### src/rtl/instr_fetch.sv
// ----------------------------------------------------------------------------
// instr_fetch
//
// Fetch stage sitting directly in front of control/decode. Holds the program
// counter and fetches one instruction at a time over a valid/ready
// instruction-memory port, with at most one request outstanding. The fetched
// word is held for decode until it is accepted. On acceptance the PC advances
// by 4, or by the decode-supplied branch offset when a branch is taken.
//
// Ports
//   clk                 rising-edge clock
//   rst_n               asynchronous active-low reset
//   imem_req_valid_o    fetch request valid (registered)
//   imem_req_addr_o     fetch address, always equal to the current PC
//   imem_req_ready_i    memory accepts the request this cycle
//   imem_rsp_valid_i    response word valid
//   imem_rsp_data_i     response instruction word
//   instr_o             held instruction presented to decode
//   pc_o                address of the held instruction
//   instr_valid_o       instr_o/pc_o valid for decode (registered)
//   instr_ready_i       decode consumes the held instruction this cycle
//   pc_src_i            1 = take branch, sampled only on the accept edge
//   imm_op_i            sign-extended branch offset, sampled on the accept edge
//   fetch_count_o       number of instructions accepted by decode (wraps)
// ----------------------------------------------------------------------------
module instr_fetch #(
    parameter int unsigned              ADDRESS_WIDTH = 32,
    parameter int unsigned              DATA_WIDTH    = 32,
    parameter logic [ADDRESS_WIDTH-1:0] RESET_PC      = '0
) (
    input  logic                     clk,
    input  logic                     rst_n,

    // Instruction-memory request channel
    output logic                     imem_req_valid_o,
    output logic [ADDRESS_WIDTH-1:0] imem_req_addr_o,
    input  logic                     imem_req_ready_i,

    // Instruction-memory response channel
    input  logic                     imem_rsp_valid_i,
    input  logic [DATA_WIDTH-1:0]    imem_rsp_data_i,

    // Decode interface
    output logic [DATA_WIDTH-1:0]    instr_o,
    output logic [ADDRESS_WIDTH-1:0] pc_o,
    output logic                     instr_valid_o,
    input  logic                     instr_ready_i,
    input  logic                     pc_src_i,
    input  logic [ADDRESS_WIDTH-1:0] imm_op_i,

    // Statistics
    output logic [31:0]              fetch_count_o
);

    typedef enum logic [1:0] {
        StReq  = 2'd0,
        StWait = 2'd1,
        StHold = 2'd2
    } state_e;

    localparam logic [ADDRESS_WIDTH-1:0] PcStep     = ADDRESS_WIDTH'(4);
    localparam logic [ADDRESS_WIDTH-1:0] ResetPcAln = {RESET_PC[ADDRESS_WIDTH-1:2], 2'b00};

    state_e                     state_q;
    logic [ADDRESS_WIDTH-1:0]   pc_q;
    logic [DATA_WIDTH-1:0]      instr_q;
    logic                       instr_valid_q;
    logic                       req_valid_q;
    logic [31:0]                fetch_count_q;

    logic [ADDRESS_WIDTH-1:0]   pc_incr;
    logic [ADDRESS_WIDTH-1:0]   pc_sum;
    logic [ADDRESS_WIDTH-1:0]   next_pc;

    // Next PC wraps naturally at 2^ADDRESS_WIDTH; the low two bits are forced
    // to zero so a misaligned branch offset can never produce a misaligned
    // fetch address.
    always_comb begin
        pc_incr = pc_src_i ? imm_op_i : PcStep;
        pc_sum  = pc_q + pc_incr;
        next_pc = {pc_sum[ADDRESS_WIDTH-1:2], 2'b00};
    end

    // Single FSM process. The valid outputs are registered and set alongside
    // the state they belong to, so they always decode the current state.
    // Exception: after reset the request valid comes up one cycle late, since
    // it must read 0 while reset is asserted and is only a register.
    always_ff @(posedge clk or negedge rst_n) begin
        if (!rst_n) begin
            state_q       <= StReq;
            pc_q          <= ResetPcAln;
            instr_q       <= '0;
            instr_valid_q <= 1'b0;
            req_valid_q   <= 1'b0;
            fetch_count_q <= '0;
        end else begin
            unique case (state_q)
                StReq: begin
                    // Handshake only counts once our valid is actually visible.
                    if (req_valid_q && imem_req_ready_i) begin
                        state_q     <= StWait;
                        req_valid_q <= 1'b0;
                    end else begin
                        req_valid_q <= 1'b1;
                    end
                end

                StWait: begin
                    if (imem_rsp_valid_i) begin
                        instr_q       <= imem_rsp_data_i;
                        instr_valid_q <= 1'b1;
                        state_q       <= StHold;
                    end
                end

                StHold: begin
                    // Backpressure simply parks here: no new request goes out
                    // until decode takes the held word.
                    if (instr_ready_i) begin
                        pc_q          <= next_pc;
                        fetch_count_q <= fetch_count_q + 32'd1;
                        instr_valid_q <= 1'b0;
                        req_valid_q   <= 1'b1;
                        state_q       <= StReq;
                    end
                end

                default: begin
                    state_q       <= StReq;
                    instr_valid_q <= 1'b0;
                    req_valid_q   <= 1'b0;
                end
            endcase
        end
    end

    assign imem_req_valid_o = req_valid_q;
    assign imem_req_addr_o  = pc_q;
    assign instr_o          = instr_q;
    assign pc_o             = pc_q;
    assign instr_valid_o    = instr_valid_q;
    assign fetch_count_o    = fetch_count_q;

endmodule

### config.mk
export PLATFORM = asap7
export DESIGN_NAME = instr_fetch
export DESIGN_NICKNAME = d
export VERILOG_FILES = /design/src/rtl/instr_fetch.sv
export SDC_FILE = /design/constraint.sdc
export NUM_CORES = 1
export LEC_CHECK = 0
export BUFFER_PORTS_ARGS = -buffer_cell BUFx2_ASAP7_75t_R
export CAP_MARGIN = 20
export CELL_PAD_IN_SITES_DETAIL_PLACEMENT = 1
export CELL_PAD_IN_SITES_GLOBAL_PLACEMENT = 1
export CORE_MARGIN = 2.5
export CORE_UTILIZATION = 43
export CORNER = TC
export DETAILED_ROUTE_END_ITERATION = 6
export GPL_TIMING_DRIVEN = 0
export PLACE_DENSITY = 0.9
export SLEW_MARGIN = 20
export SYNTH_ARGS = -nofsm -noshare
export SYNTH_HDL_FRONTEND = slang
export SYNTH_SLANG_ARGS = --single-unit
### constraint.sdc
# times in ps, capacitances in fF
create_clock -name clk -period 935 [get_ports clk]
set_input_delay 187 -clock clk [delete_from_list [all_inputs] [get_ports clk]]
set_output_delay 187 -clock clk [all_outputs]
set_load 1 [all_outputs]
After elaboration in Yosys (flattened, before gate mapping) --
Cells that the tools add are included.
Storage, ports and cells: bits in latches 0, register bits after elaboration 98, memory bits (writable) 0, output and inout port bits 130, memories kept 0, memory bits (read-only) 0, input port bits 70
Cells by class: reduce and logical (&&, ||, !) cells 7, magnitude comparators 0, add/subtract/negate cells 2, eq/ne operators 5, multiplexer cells 11, multipliers 0, bitwise logic cells 2, shifts and indexed selects 0, divide/modulo/power cells 0
Operator list (number):
- 32-bit by 1-bit adder with 32-bit output (second input constant) | 1
- 32-bit adder | 1
- 32-bit two-way mux | 1
- 2-bit two-way mux | 3
- 2-bit inequality test (second input constant) | 3
- 1-bit one-hot mux with 3 select lines | 2
- 2-bit one-hot mux with 3 select lines | 1
- 2-bit AND reduction | 3
- 3-bit AND reduction | 2
- 1-bit two-way mux | 4
- 2-bit by 1-bit equality test with 1-bit output (second input constant) | 1
- 2-bit equality test (second input constant) | 1
- 2-bit logical NOT | 1
- 1-bit NOT | 2
- 1-bit logical AND | 1

Logic depth before layout (Yosys ltp) --
Gate-level depths: netlist (run 1).
depth in word-level cells 3, mapped depth 17

Worst setup path before layout (run 1) --
Ideal clock, no wire load.
path kind input port to flip-flop, start input pc_src_i, end register pc_q[16], in the netlist imem_req_addr_o[16], buffers on the path 6, stages 17, arrival 705.5 ps, path slack 210.6 ps, cells stage by stage BUFx2 -> BUFx2 -> BUFx2 -> BUFx2 -> BUFx2 -> BUFx2 -> AO21x1 -> FAx1 -> AND2x2 -> MAJx2 -> AO22x1 -> AND2x2 -> OA222x2 -> AO21x1 -> XNOR2x2 -> AND2x2 -> XNOR2x2
Between the ends: cells in the longest elaborated chain, start to end 2
Ends and longest elaborated chain:
- start, declared | RTL line 48 | input logic pc_src_i,
- 32-bit two-way mux | RTL line 79 | pc_incr = pc_src_i ? imm_op_i : PcStep;
- 32-bit adder | RTL line 80 | pc_sum = pc_q + pc_incr;
- end signal, assigned | RTL line 91 | pc_q <= ResetPcAln;
- end signal, assigned | RTL line 120 | pc_q <= next_pc;
- end, declared | RTL line 65 | logic [ADDRESS_WIDTH-1:0] pc_q;
No other way between the ends. A chain may end at the register's enable or synchronous reset.

Worst setup path in the final report (run 1) --
start input pc_src_i, end register pc_q[28], in the netlist imem_req_addr_o[28]
Same word-level chain as after synthesis.

==> results of run 1 <==
-- final cells by class --
type	instances	area [um^2]	area share (%)
inverter	107	4.695	3.474
buffer	75	5.468	4.046
multi-input combinational	587	64.33	47.60
sequential	98	37.15	27.49
timing repair buffer	179	13.81	10.22
tap	116	3.383	2.503
clock buffer	9	0.9185	0.6797
tie	102	4.461	3.301
clock inverter	7	0.9331	0.6905
-- power by group through the flow --
stage                     sequential, uW  combinational (uW)  clock [uW]
after floorplan                      232                 359           0
after global placement               236                 478           0
after detailed placement             238                 486           0
after CTS                            234                 488        78.1
after global routing                 238                 510        81.7
final                                233                 483        77.0
-- worst min-delay path, cell delays in order, from the launching register on --
cell	delay (ps)
DFFASRHQNx1	57
INVx1	11
AO21x1	21
-- kinds of logic after synthesis --
family	after synthesis	share of synthesized area, %
DFF	98	33.25
AOI/OAI and AO/OA	212	21.13
buffers and inverters	182	9.096
adders and majority gates	12	1.475
other	2	0.07830
xor gates and xnor gates	89	12.80
and+or+nand+nor	274	22.17
-- state kept, by name, indices dropped and copies added (netlist names) --
name              count
fetch_count_o        32
imem_req_addr_o      30
imem_req_valid_o      1
instr_o              32
instr_valid_o         1
state_q               2
-- cells in the final DEF, fill, tap and decap left out, drive strengths merged, types with 30 or more instances in the layout --
| cell type | instances |
|---|---|
| AND2 | 95 |
| AND3 | 30 |
| AO21 | 75 |
| BUF | 263 |
| DFFASRHQN | 98 |
| INV | 114 |
| NOR2 | 59 |
| OA211 | 30 |
| TIEHI | 98 |
| XNOR2 | 87 |
-- metal layers --
| layer | vias up | wire length, um | global-route usage (%) |
|---|---|---|---|
| M7 | - | 0 | 0 |
| M6 | 0 | 0 | 0 |
| M2 | 4958 | 1184 | 18.50 |
| M1 | 3339 | - | - |
| M3 | 547 | 1500 | 16.41 |
| M4 | 106 | 406 | 4.027 |
| M5 | 0 | 136 | 2.478 |
-- metrics by stage --
step                area [um^2]  utilization [%]  std cells  worst slack (ps)  hold slack (ps)
global route              135.1            53.81       1280             174.6            73.45
finish                    135.1            53.81       1280             187.5            68.97
floorplan                 116.1                -        969             210.6            70.37
CTS                       135.1            53.81       1280             191.3            69.09
global placement          132.4            52.71       1262             120.4            70.49
detailed placement        133.3            53.07       1264             117.9            70.82
-- how the worst max path moves through the flow --
| stage | endpoint | startpoint | cells past startpoint |
|---|---|---|---|
| 6_report | imem_req_addr_o[28] | pc_src_i | 17 |
| 5_1_grt | imem_req_addr_o[28] | pc_src_i | 17 |
| 4_1_cts | imem_req_addr_o[28] | pc_src_i | 17 |
| 3_5_place_dp | imem_req_addr_o[18] | pc_src_i | 17 |
| 3_3_place_gp | imem_req_addr_o[18] | pc_src_i | 17 |
| 2_1_floorplan | imem_req_addr_o[16] | pc_src_i | 17 |
-- synthesized netlist by cell type (3+ instances only) --
cell type,n,area (um^2)
MAJx2,11,1.443
OR4x1,13,1.327
NAND2x1,28,2.449
INVx1,106,4.636
NOR3x1,5,0.8019
OA21x2,25,2.552
AO221x1,9,1.312
BUFx2,75,5.468
AO22x1,18,2.362
AO32x1,13,1.516
NOR2x1,59,5.161
OA211x2,30,3.499
AND3x1,30,2.624
OR5x1,3,0.3499
AND2x2,95,8.311
OAI21x1,24,2.799
AO21x1,75,6.561
AOI221x1,3,0.6124
AND4x1,3,0.3062
OR2x2,15,1.312
OR3x1,20,1.750
AOI21x1,4,0.4666
XNOR2x2,85,13.63
DFFASRHQNx1,98,37.15
==> metrics.cfg, run 1 <==
[outcome]
status = finished, final reports clean

[pwr]
peakVddDrop_v = 0.002352
net-switching-power_uw = 320.9
powerDensity_mw_per_mm2 = 5869
swShare_pct = 40.46
clkPwrFrac_pct = 9.7
comb_power_share_pct = 60.9
p_total_uw = 793.2
p_int_uw = 472.2
p_leak_uw = 0.09524
seqPwrFrac_pct = 29.4

[critical_path]
worstPathRequired_ps = 987
r2r_start = state_q[0]
cp-start-kind = primary input
path_buf_inv = 6
r2r_slack_ps = 449
cp_cell_sequence = BUFx2 > BUFx2 > BUFx2 > BUFx2 > BUFx2 > BUFx2 > AO21x1 > FAx1 > AND2x2 > MAJx2 > AO22x1 > AND2x2 > OA222x2 > AO22x1 > OA21x2 > NOR3x1 > XNOR2x2
cpMostUsedCell = BUFx2
rr_endpoint = fetch_count_o[22]
cpLargestDelayFamily = buffers and inverters
slowest_stage = BUFx2
crit_arrival_ps = 799
endpoint_kind = register
cp_max_fo = 10
slowest_delay_ps = 53
critPathKind = primary input to register
reg2regPathDepth = 9

[sta]
fin_setup_tns_ps = 0
rsz0062_at_grt = false
slew_violations = 0
setup_viol = 0
finalCritPeriodShare_pct = 79.95
fmax_mhz = 1338
layout_min_cycle_time_ps = 747.5
slew_headroom_pct = 76.01
final-hold-violation-count = 0
tightest_slew_ps = 76.77
skew_ps = 7.047

[global_route]
grt_pass1_wl_um = 4837
grt_usage_pct = 8.473
grt.overflow.total = 0
first_global_vias = 8426
grt_max_degree = 46

[routing]
vias = 8950
vias_per_cell = 6.992
dr.pass1.iters = 4
wl_um = 3228
ant_nets = 0
drcViolationCount = 0
drtIter0Drc = 168
routedWlPerCell_um = 2.522

[clocking]
cts_setup_buffers = 0
clk_latency_ps = 72
clock_tree.htree_level_count = 3
clock_sinks = 98
cts_root_buffer = BUFx4
clkTransAtPathRegs_ps = 34
cts_tree = done
cts-hold-fix-buffers = 0
clockBufferDepth = 2
post_cts_resized = 0
cts_buffers = 9

[synthesis]
ys.flop_type = DFFASRHQNx1
ys_seq_area_share_pct = 33.25
async_flop_share_pct = 100.0
netlist_area_um2 = 111.7
ys_types = 39
syn_avg_cell_area_um2 = 0.1286
yosys_warnings = 1
ys_seq_elements = 98
syn_inst = 869

[floorplan]
coreArea_um2 = 251.2
start_util_pct = 44.49
rows = 58
die_h_um = 21.12
io_pins = 200
dieArea_um2 = 446.0
chipWidth_um = 21.12

[placed_design]
portBuffers = 177
gp_congestion = 0.5694
detailedPlacementHpwl_um = 2648

[flow_run]
maxCapViolCount = 0

[final_layout]
nFillCells = 1891
antennaDiodeCount = 0
final_nets = 1230
drive_above_1_share_pct = 46.56
area_delta_synth_final_pct = 20.96

[min_path]
hp-class = register to register
holdPathStages = 2
hold-path-endpoint = instr_valid_o
holdCritStartpoint = instr_valid_o

(Power assumes the default switching activity.)
==> run 2: changes to the inputs <==
CORE_UTILIZATION = 39   (was 43)
PLACE_DENSITY = 0.87   (was 0.9)
clock period = 601 ps   (was 935 ps; I/O delays follow)
==> metrics.cfg, run 2 (synthesis gave the netlist of run 1 again) <==
[critical_path]
cp-start-kind = primary input  ; unchanged
cp_max_fo = 10  ; unchanged
critPathKind = primary input to register  ; unchanged
cp_cell_sequence = BUFx2 > BUFx6f > BUFx6f > BUFx4f > BUFx4f > BUFx4f > AO21x1 > FAx1 > AND2x2 > MAJx2 > AO22x1 > AND2x2 > OA222x2 > AO22x1 > OA21x2 > NOR3x1 > XNOR2x2  ; was BUFx2 > BUFx2 > BUFx2 > BUFx2 > BUFx2 > BUFx2 > AO21x1 > FAx1 > AND2x2 > MAJx2 > AO22x1 > AND2x2 > OA222x2 > AO22x1 > OA21x2 > NOR3x1 > XNOR2x2
crit_arrival_ps = 639  ; was 799 ps
worstPathRequired_ps = 652  ; was 987 ps
path_buf_inv = 6  ; unchanged
slowest_stage = OA222x2  ; was BUFx2
endpoint_kind = register  ; unchanged
slowest_delay_ps = 45  ; was 53 ps
cpLargestDelayFamily = buffers and inverters  ; unchanged
cpMostUsedCell = BUFx4f  ; was BUFx2

[clocking]
cts_buffers = 9  ; unchanged
clock_sinks = 98  ; unchanged
cts_root_buffer = BUFx4  ; unchanged
clock_tree.htree_level_count = 3  ; unchanged
clockBufferDepth = 2  ; unchanged
cts_setup_buffers = 0  ; unchanged
cts_tree = done  ; unchanged
clk_latency_ps = 73  ; was 72 ps
cts-hold-fix-buffers = 0  ; unchanged
clkTransAtPathRegs_ps = 36  ; was 34 ps
post_cts_resized = 0  ; unchanged

[pwr]
powerDensity_mw_per_mm2 = 9098  ; was 5869 mW/mm^2
p_leak_uw = 0.09572  ; was 0.09524 uW
peakVddDrop_v = 0.002136  ; was 0.002352 V

[final_layout]
antennaDiodeCount = 0  ; unchanged
drive_above_1_share_pct = 46.56  ; unchanged
fin_cells = 1286  ; was 1280
final_cell_mix = BUFx2 (246), INVx1 (106), DFFASRHQNx1 (98), TIEHIx1 (98), AND2x2 (95)  ; was BUFx2 (251), INVx1 (106), DFFASRHQNx1 (98), TIEHIx1 (98), AND2x2 (95)
area_delta_synth_final_pct = 21.52  ; was 20.96%
final_nets = 1230  ; unchanged
final_core_util_pct = 48.93  ; was 53.81%
layout_commonest_cell = BUFx2  ; unchanged

[routing]
drtIter0Drc = 153  ; was 168
vias_per_cell = 6.949  ; was 6.992
m2Wirelength_um = 1200  ; was 1184 um
ant_nets = 0  ; unchanged
dr.pass1.iters = 4  ; unchanged
wl_m4_um = 400  ; was 406 um
wl_um = 3250  ; was 3228 um
routedWlPerCell_um = 2.527  ; was 2.522 um
routed-wl-m3_um = 1492  ; was 1500 um
vias = 8936  ; was 8950
drcViolationCount = 0  ; unchanged

[sta]
finalCritPeriodShare_pct = 97.86
slew_violations = 0  ; unchanged
fmax_mhz = 1700
setup_viol = 0  ; unchanged
tightest_slew_ps = 114.9  ; was 76.77 ps
slew_headroom_pct = 64.09  ; was 76.01%
fin_setup_tns_ps = 0  ; unchanged
rsz0062_at_grt = false  ; unchanged
layout_min_cycle_time_ps = 588.1
skew_ps = 7.166  ; was 7.047 ps
final-hold-violation-count = 0  ; unchanged

[global_route]
grt_max_degree = 47  ; was 46
first_global_vias = 8359  ; was 8426
grt_usage_pct = 7.953  ; was 8.473%
grt.overflow.total = 0  ; unchanged
grt_pass1_wl_um = 4844  ; was 4837 um

[placed_design]
portBuffers = 177  ; unchanged
gp_congestion = 0.5593  ; was 0.5694
placedCellCount = 1270  ; was 1264
detailedPlacementHpwl_um = 2637  ; was 2648 um

[floorplan]
dieArea_um2 = 480.7  ; was 446.0 um^2
chipWidth_um = 21.93  ; was 21.12 um
start_util_pct = 40.26  ; was 44.49%
die_h_um = 21.93  ; was 21.12 um
io_pins = 200  ; unchanged
coreArea_um2 = 277.5  ; was 251.2 um^2
rows = 61  ; was 58

[outcome]
status = finished, final reports clean  ; unchanged

[flow_run]
maxCapViolCount = 0  ; unchanged

[min_path]
hp-class = primary input to async pin  ; was register to register

[run 2: final timing paths]
kind	to	start	slack (ps)	cells after the start
max	imem_req_addr_o[28]	pc_src_i	13	17
min reg2reg	instr_valid_o	instr_valid_o	69	2
max reg2reg	fetch_count_o[22]	state_q[0]	114	9
min in group clk	instr_o[18]	imem_rsp_data_i[18]	61	2
min	imem_req_addr_o[17]	rst_n	48	1
max in group asynchronous	fetch_count_o[23]	rst_n	459	2
[run 2: worst reg2reg max path, delay by kind of cell (launching register included)]
family,cells,stage delay [ps]
AND/OR/NAND/NOR,7,356
buffers and inverters,1,19
flip-flops,1,85
XOR/XNOR,1,14
[run 2: routing by layer]
layer,GRT usage (%),up-vias
M1,-,3337
M2,17.38,4985
M3,15.38,501
M4,3.621,109
M5,2.514,2
M6,0,2
M7,0,-
[run 2: cell type report]
type	instances	area (um^2)
Buffer	75	5.745
Clock buffer	9	0.9185
Clock inverter	7	1.108
Fill cell	2009	141.7
Inverter	107	4.695
Multi-Input combinational cell	587	64.33
Sequential cell	98	37.15
Tap cell	122	3.558
Tie cell	102	4.461
Timing Repair Buffer	179	13.81
[run 2: report_power, final]
group | switching, uW | leakage (uW) | internal [uW]
Sequential | 76.2 | 0.0175 | 287
Combinational | 339 | 0.0758 | 411
Clock | 84.3 | 0.00236 | 37.6
Total | 500 | 0.0957 | 735
[run 2: stage by stage]
step	worst slack [ps]	power [uW]	instance area (um^2)	hold WS [ps]
final	12.88	1235	135.8	47.94
after global placement	-57.55	1112	132.8	70.14
after floorplan	2.414	919.0	116.4	70.37
after global routing	1.679	1294	135.8	43.02
after detailed placement	-60.25	1125	133.7	70.79
after CTS	14.77	1247	135.8	46.27
==> run 3: changes to the inputs <==
--- a/config.mk
+++ b/config.mk
@@ -11,2 +11,3 @@
 export CELL_PAD_IN_SITES_GLOBAL_PLACEMENT = 1
+export CORE_ASPECT_RATIO = 1.5
 export CORE_MARGIN = 2.5
==> constraint.sdc (replaced) <==
# times in ps, capacitances in fF
create_clock -name clk -period 601 [get_ports clk]
set_input_delay 30.05 -clock clk [delete_from_list [all_inputs] [get_ports clk]]
set_output_delay 30.05 -clock clk [all_outputs]
set_load 1 [all_outputs]
==> metrics.cfg, run 3 (synthesis gave the netlist of run 1 again) <==
[placed_design]
detailedPlacementHpwl_um = 2691  ; was 2637 um
gp_congestion = 0.6056  ; was 0.5593
dpl_cell_area_um2 = 134.2  ; was 133.7 um^2
portBuffers = 177  ; unchanged

[critical_path]
crit_arrival_ps = 645  ; was 639 ps
cpLargestDelayFamily = buffers and inverters  ; unchanged
worstPathRequired_ps = 655  ; was 652 ps
cp_max_fo = 10  ; unchanged
endpoint_kind = register  ; unchanged
slowest_stage = BUFx2  ; was OA222x2
critPathKind = primary input to register  ; unchanged
cp-start-kind = primary input  ; unchanged
cpMostUsedCell = BUFx2  ; was BUFx4f
path_buf_inv = 6  ; unchanged
slowest_delay_ps = 48  ; was 45 ps
cp_cell_sequence = BUFx2 > BUFx2 > BUFx2 > BUFx2 > BUFx2 > BUFx2 > AO21x1 > FAx1 > AND2x2 > MAJx2 > AO22x1 > AND2x2 > OA222x2 > AO21x1 > AO221x1 > AND3x1 > XNOR2x2  ; was BUFx2 > BUFx6f > BUFx6f > BUFx4f > BUFx4f > BUFx4f > AO21x1 > FAx1 > AND2x2 > MAJx2 > AO22x1 > AND2x2 > OA222x2 > AO22x1 > OA21x2 > NOR3x1 > XNOR2x2

[routing]
drcViolationCount = 0  ; unchanged
drtIter0Drc = 187  ; was 153
wl_um = 3577  ; was 3250 um
ant_nets = 0  ; unchanged
dr.pass1.iters = 4  ; unchanged
routedWlPerCell_um = 2.577  ; was 2.527 um
vias_per_cell = 6.738  ; was 6.949
vias = 9353  ; was 8936

[floorplan]
rows = 76  ; was 61
coreArea_um2 = 282.6  ; was 277.5 um^2
die_h_um = 25.73  ; was 21.93 um
dieArea_um2 = 484.2  ; was 480.7 um^2
start_util_pct = 39.54  ; was 40.26%
io_pins = 200  ; unchanged
chipWidth_um = 18.82  ; was 21.93 um

[sta]
setup_viol = 0  ; unchanged
hold-worst-slack_ps = 9.085  ; was 47.94 ps
skew_ps = 6.028  ; was 7.166 ps
slew_violations = 0  ; unchanged
finalCritPeriodShare_pct = 98.31  ; was 97.86%
final-hold-violation-count = 0  ; unchanged
fmax_mhz = 1693  ; was 1700 MHz
slew_headroom_pct = 66.61  ; was 64.09%
layout_min_cycle_time_ps = 590.8  ; was 588.1 ps
rsz0062_at_grt = false  ; unchanged
tightest_slew_ps = 106.8  ; was 114.9 ps

[clocking]
clkTransAtPathRegs_ps = 33  ; was 36 ps
cts_buffers = 9  ; unchanged
cts_root_buffer = BUFx4  ; unchanged
post_cts_resized = 0  ; unchanged
cts_tree = done  ; unchanged
clockBufferDepth = 2  ; unchanged
clock_sinks = 98  ; unchanged
clock_tree.htree_level_count = 3  ; unchanged
clk_latency_ps = 72  ; was 73 ps

[final_layout]
area_delta_synth_final_pct = 26.93  ; was 21.52%
final_cell_mix = BUFx2 (323), INVx1 (106), DFFASRHQNx1 (98), TIEHIx1 (98), AND2x2 (95)  ; was BUFx2 (246), INVx1 (106), DFFASRHQNx1 (98), TIEHIx1 (98), AND2x2 (95)
layout_commonest_cell = BUFx2  ; unchanged
drive_above_1_share_pct = 49.68  ; was 46.56%
antennaDiodeCount = 0  ; unchanged
final_nets = 1302  ; was 1230
nFillCells = 2088  ; was 2009
design_area_um2 = 141.8  ; was 135.8 um^2
final_core_util_pct = 50.19  ; was 48.93%

[global_route]
grt_max_degree = 48  ; was 47
grt_pass1_wl_um = 5307  ; was 4844 um
grt_usage_pct = 8.703  ; was 7.953%
first_global_vias = 9130  ; was 8359
grt.overflow.total = 0  ; unchanged

[flow_run]
maxCapViolCount = 0  ; unchanged

[min_path]
hp-class = primary input to register  ; was primary input to async pin

[outcome]
status = finished, final reports clean  ; unchanged

[pwr]
p_leak_uw = 0.09977  ; was 0.09572 uW
powerDensity_mw_per_mm2 = 8823  ; was 9098 mW/mm^2
peakVddDrop_v = 0.001810  ; was 0.002136 V

==> run 3: cell type report <==
cell class	count	area (um^2)	share of cell area (%)
well taps	152	4.432	3.125
multi-input cells	587	64.33	45.36
inverters	107	4.695	3.310
flip-flops and latches	98	37.15	26.20
repair buffers	251	18.94	13.35
plain buffers	75	5.468	3.855
tie cells	102	4.461	3.146
clock buffers	10	1.094	0.7710
clock inverters	6	1.254	0.8841
==> run 3: worst paths after layout <==
check                                    startpoint                   to  slack (ps)  cells after the start
worst max-delay path                       pc_src_i  imem_req_addr_o[18]          10                     17
worst max register to register           state_q[0]    fetch_count_o[22]         103                      9
worst min register to register        instr_valid_o        instr_valid_o          69                      2
min in group asynchronous                     rst_n    fetch_count_o[22]          10                      4
max in group asynchronous                     rst_n  imem_req_addr_o[25]         534                      4
worst min-delay path            imem_rsp_data_i[24]          instr_o[24]           9                      4
==> run 3: power by group <==
part	switching (uW)	internal [uW]	total [uW]
registers	78.6	287	365
logic	351	417	768
clock network	78.0	40.0	118
==> run 3: metal layers <==
layer	vias to the layer above	track usage, %	routed length [um]
M2	5224	17.00	1244
M1	3482	-	-
M3	557	18.51	1795
M4	90	4.124	396
M7	-	0	0
M6	0	0	0
M5	0	2.577	140
==> run 3: worst min-delay path: stages <==
cell,delay (ps)
BUFx2,15
BUFx2,17
BUFx2,17
AO21x1,20
==> run 3: through the flow <==
step | instances | total power, uW | worst slack (ps) | setup TNS [ps]
after floorplan | 969 | 918.3 | 33.59 | 0
after global placement | 1298 | 1111 | -58.69 | -430.5
after detailed placement | 1300 | 1125 | -60.25 | -443.4
after CTS | 1387 | 1251 | 16.03 | 0
after global routing | 1388 | 1306 | 3.054 | 0
final | 1388 | 1251 | 10.18 | 0
==> run 3: timing repair <==
| action | CTS | global route |
|---|---|---|
| setup buffers | 0 | 0 |
| endpoints found under the hold margin | 57 | 1 |
| hold buffers | 71 | 1 |
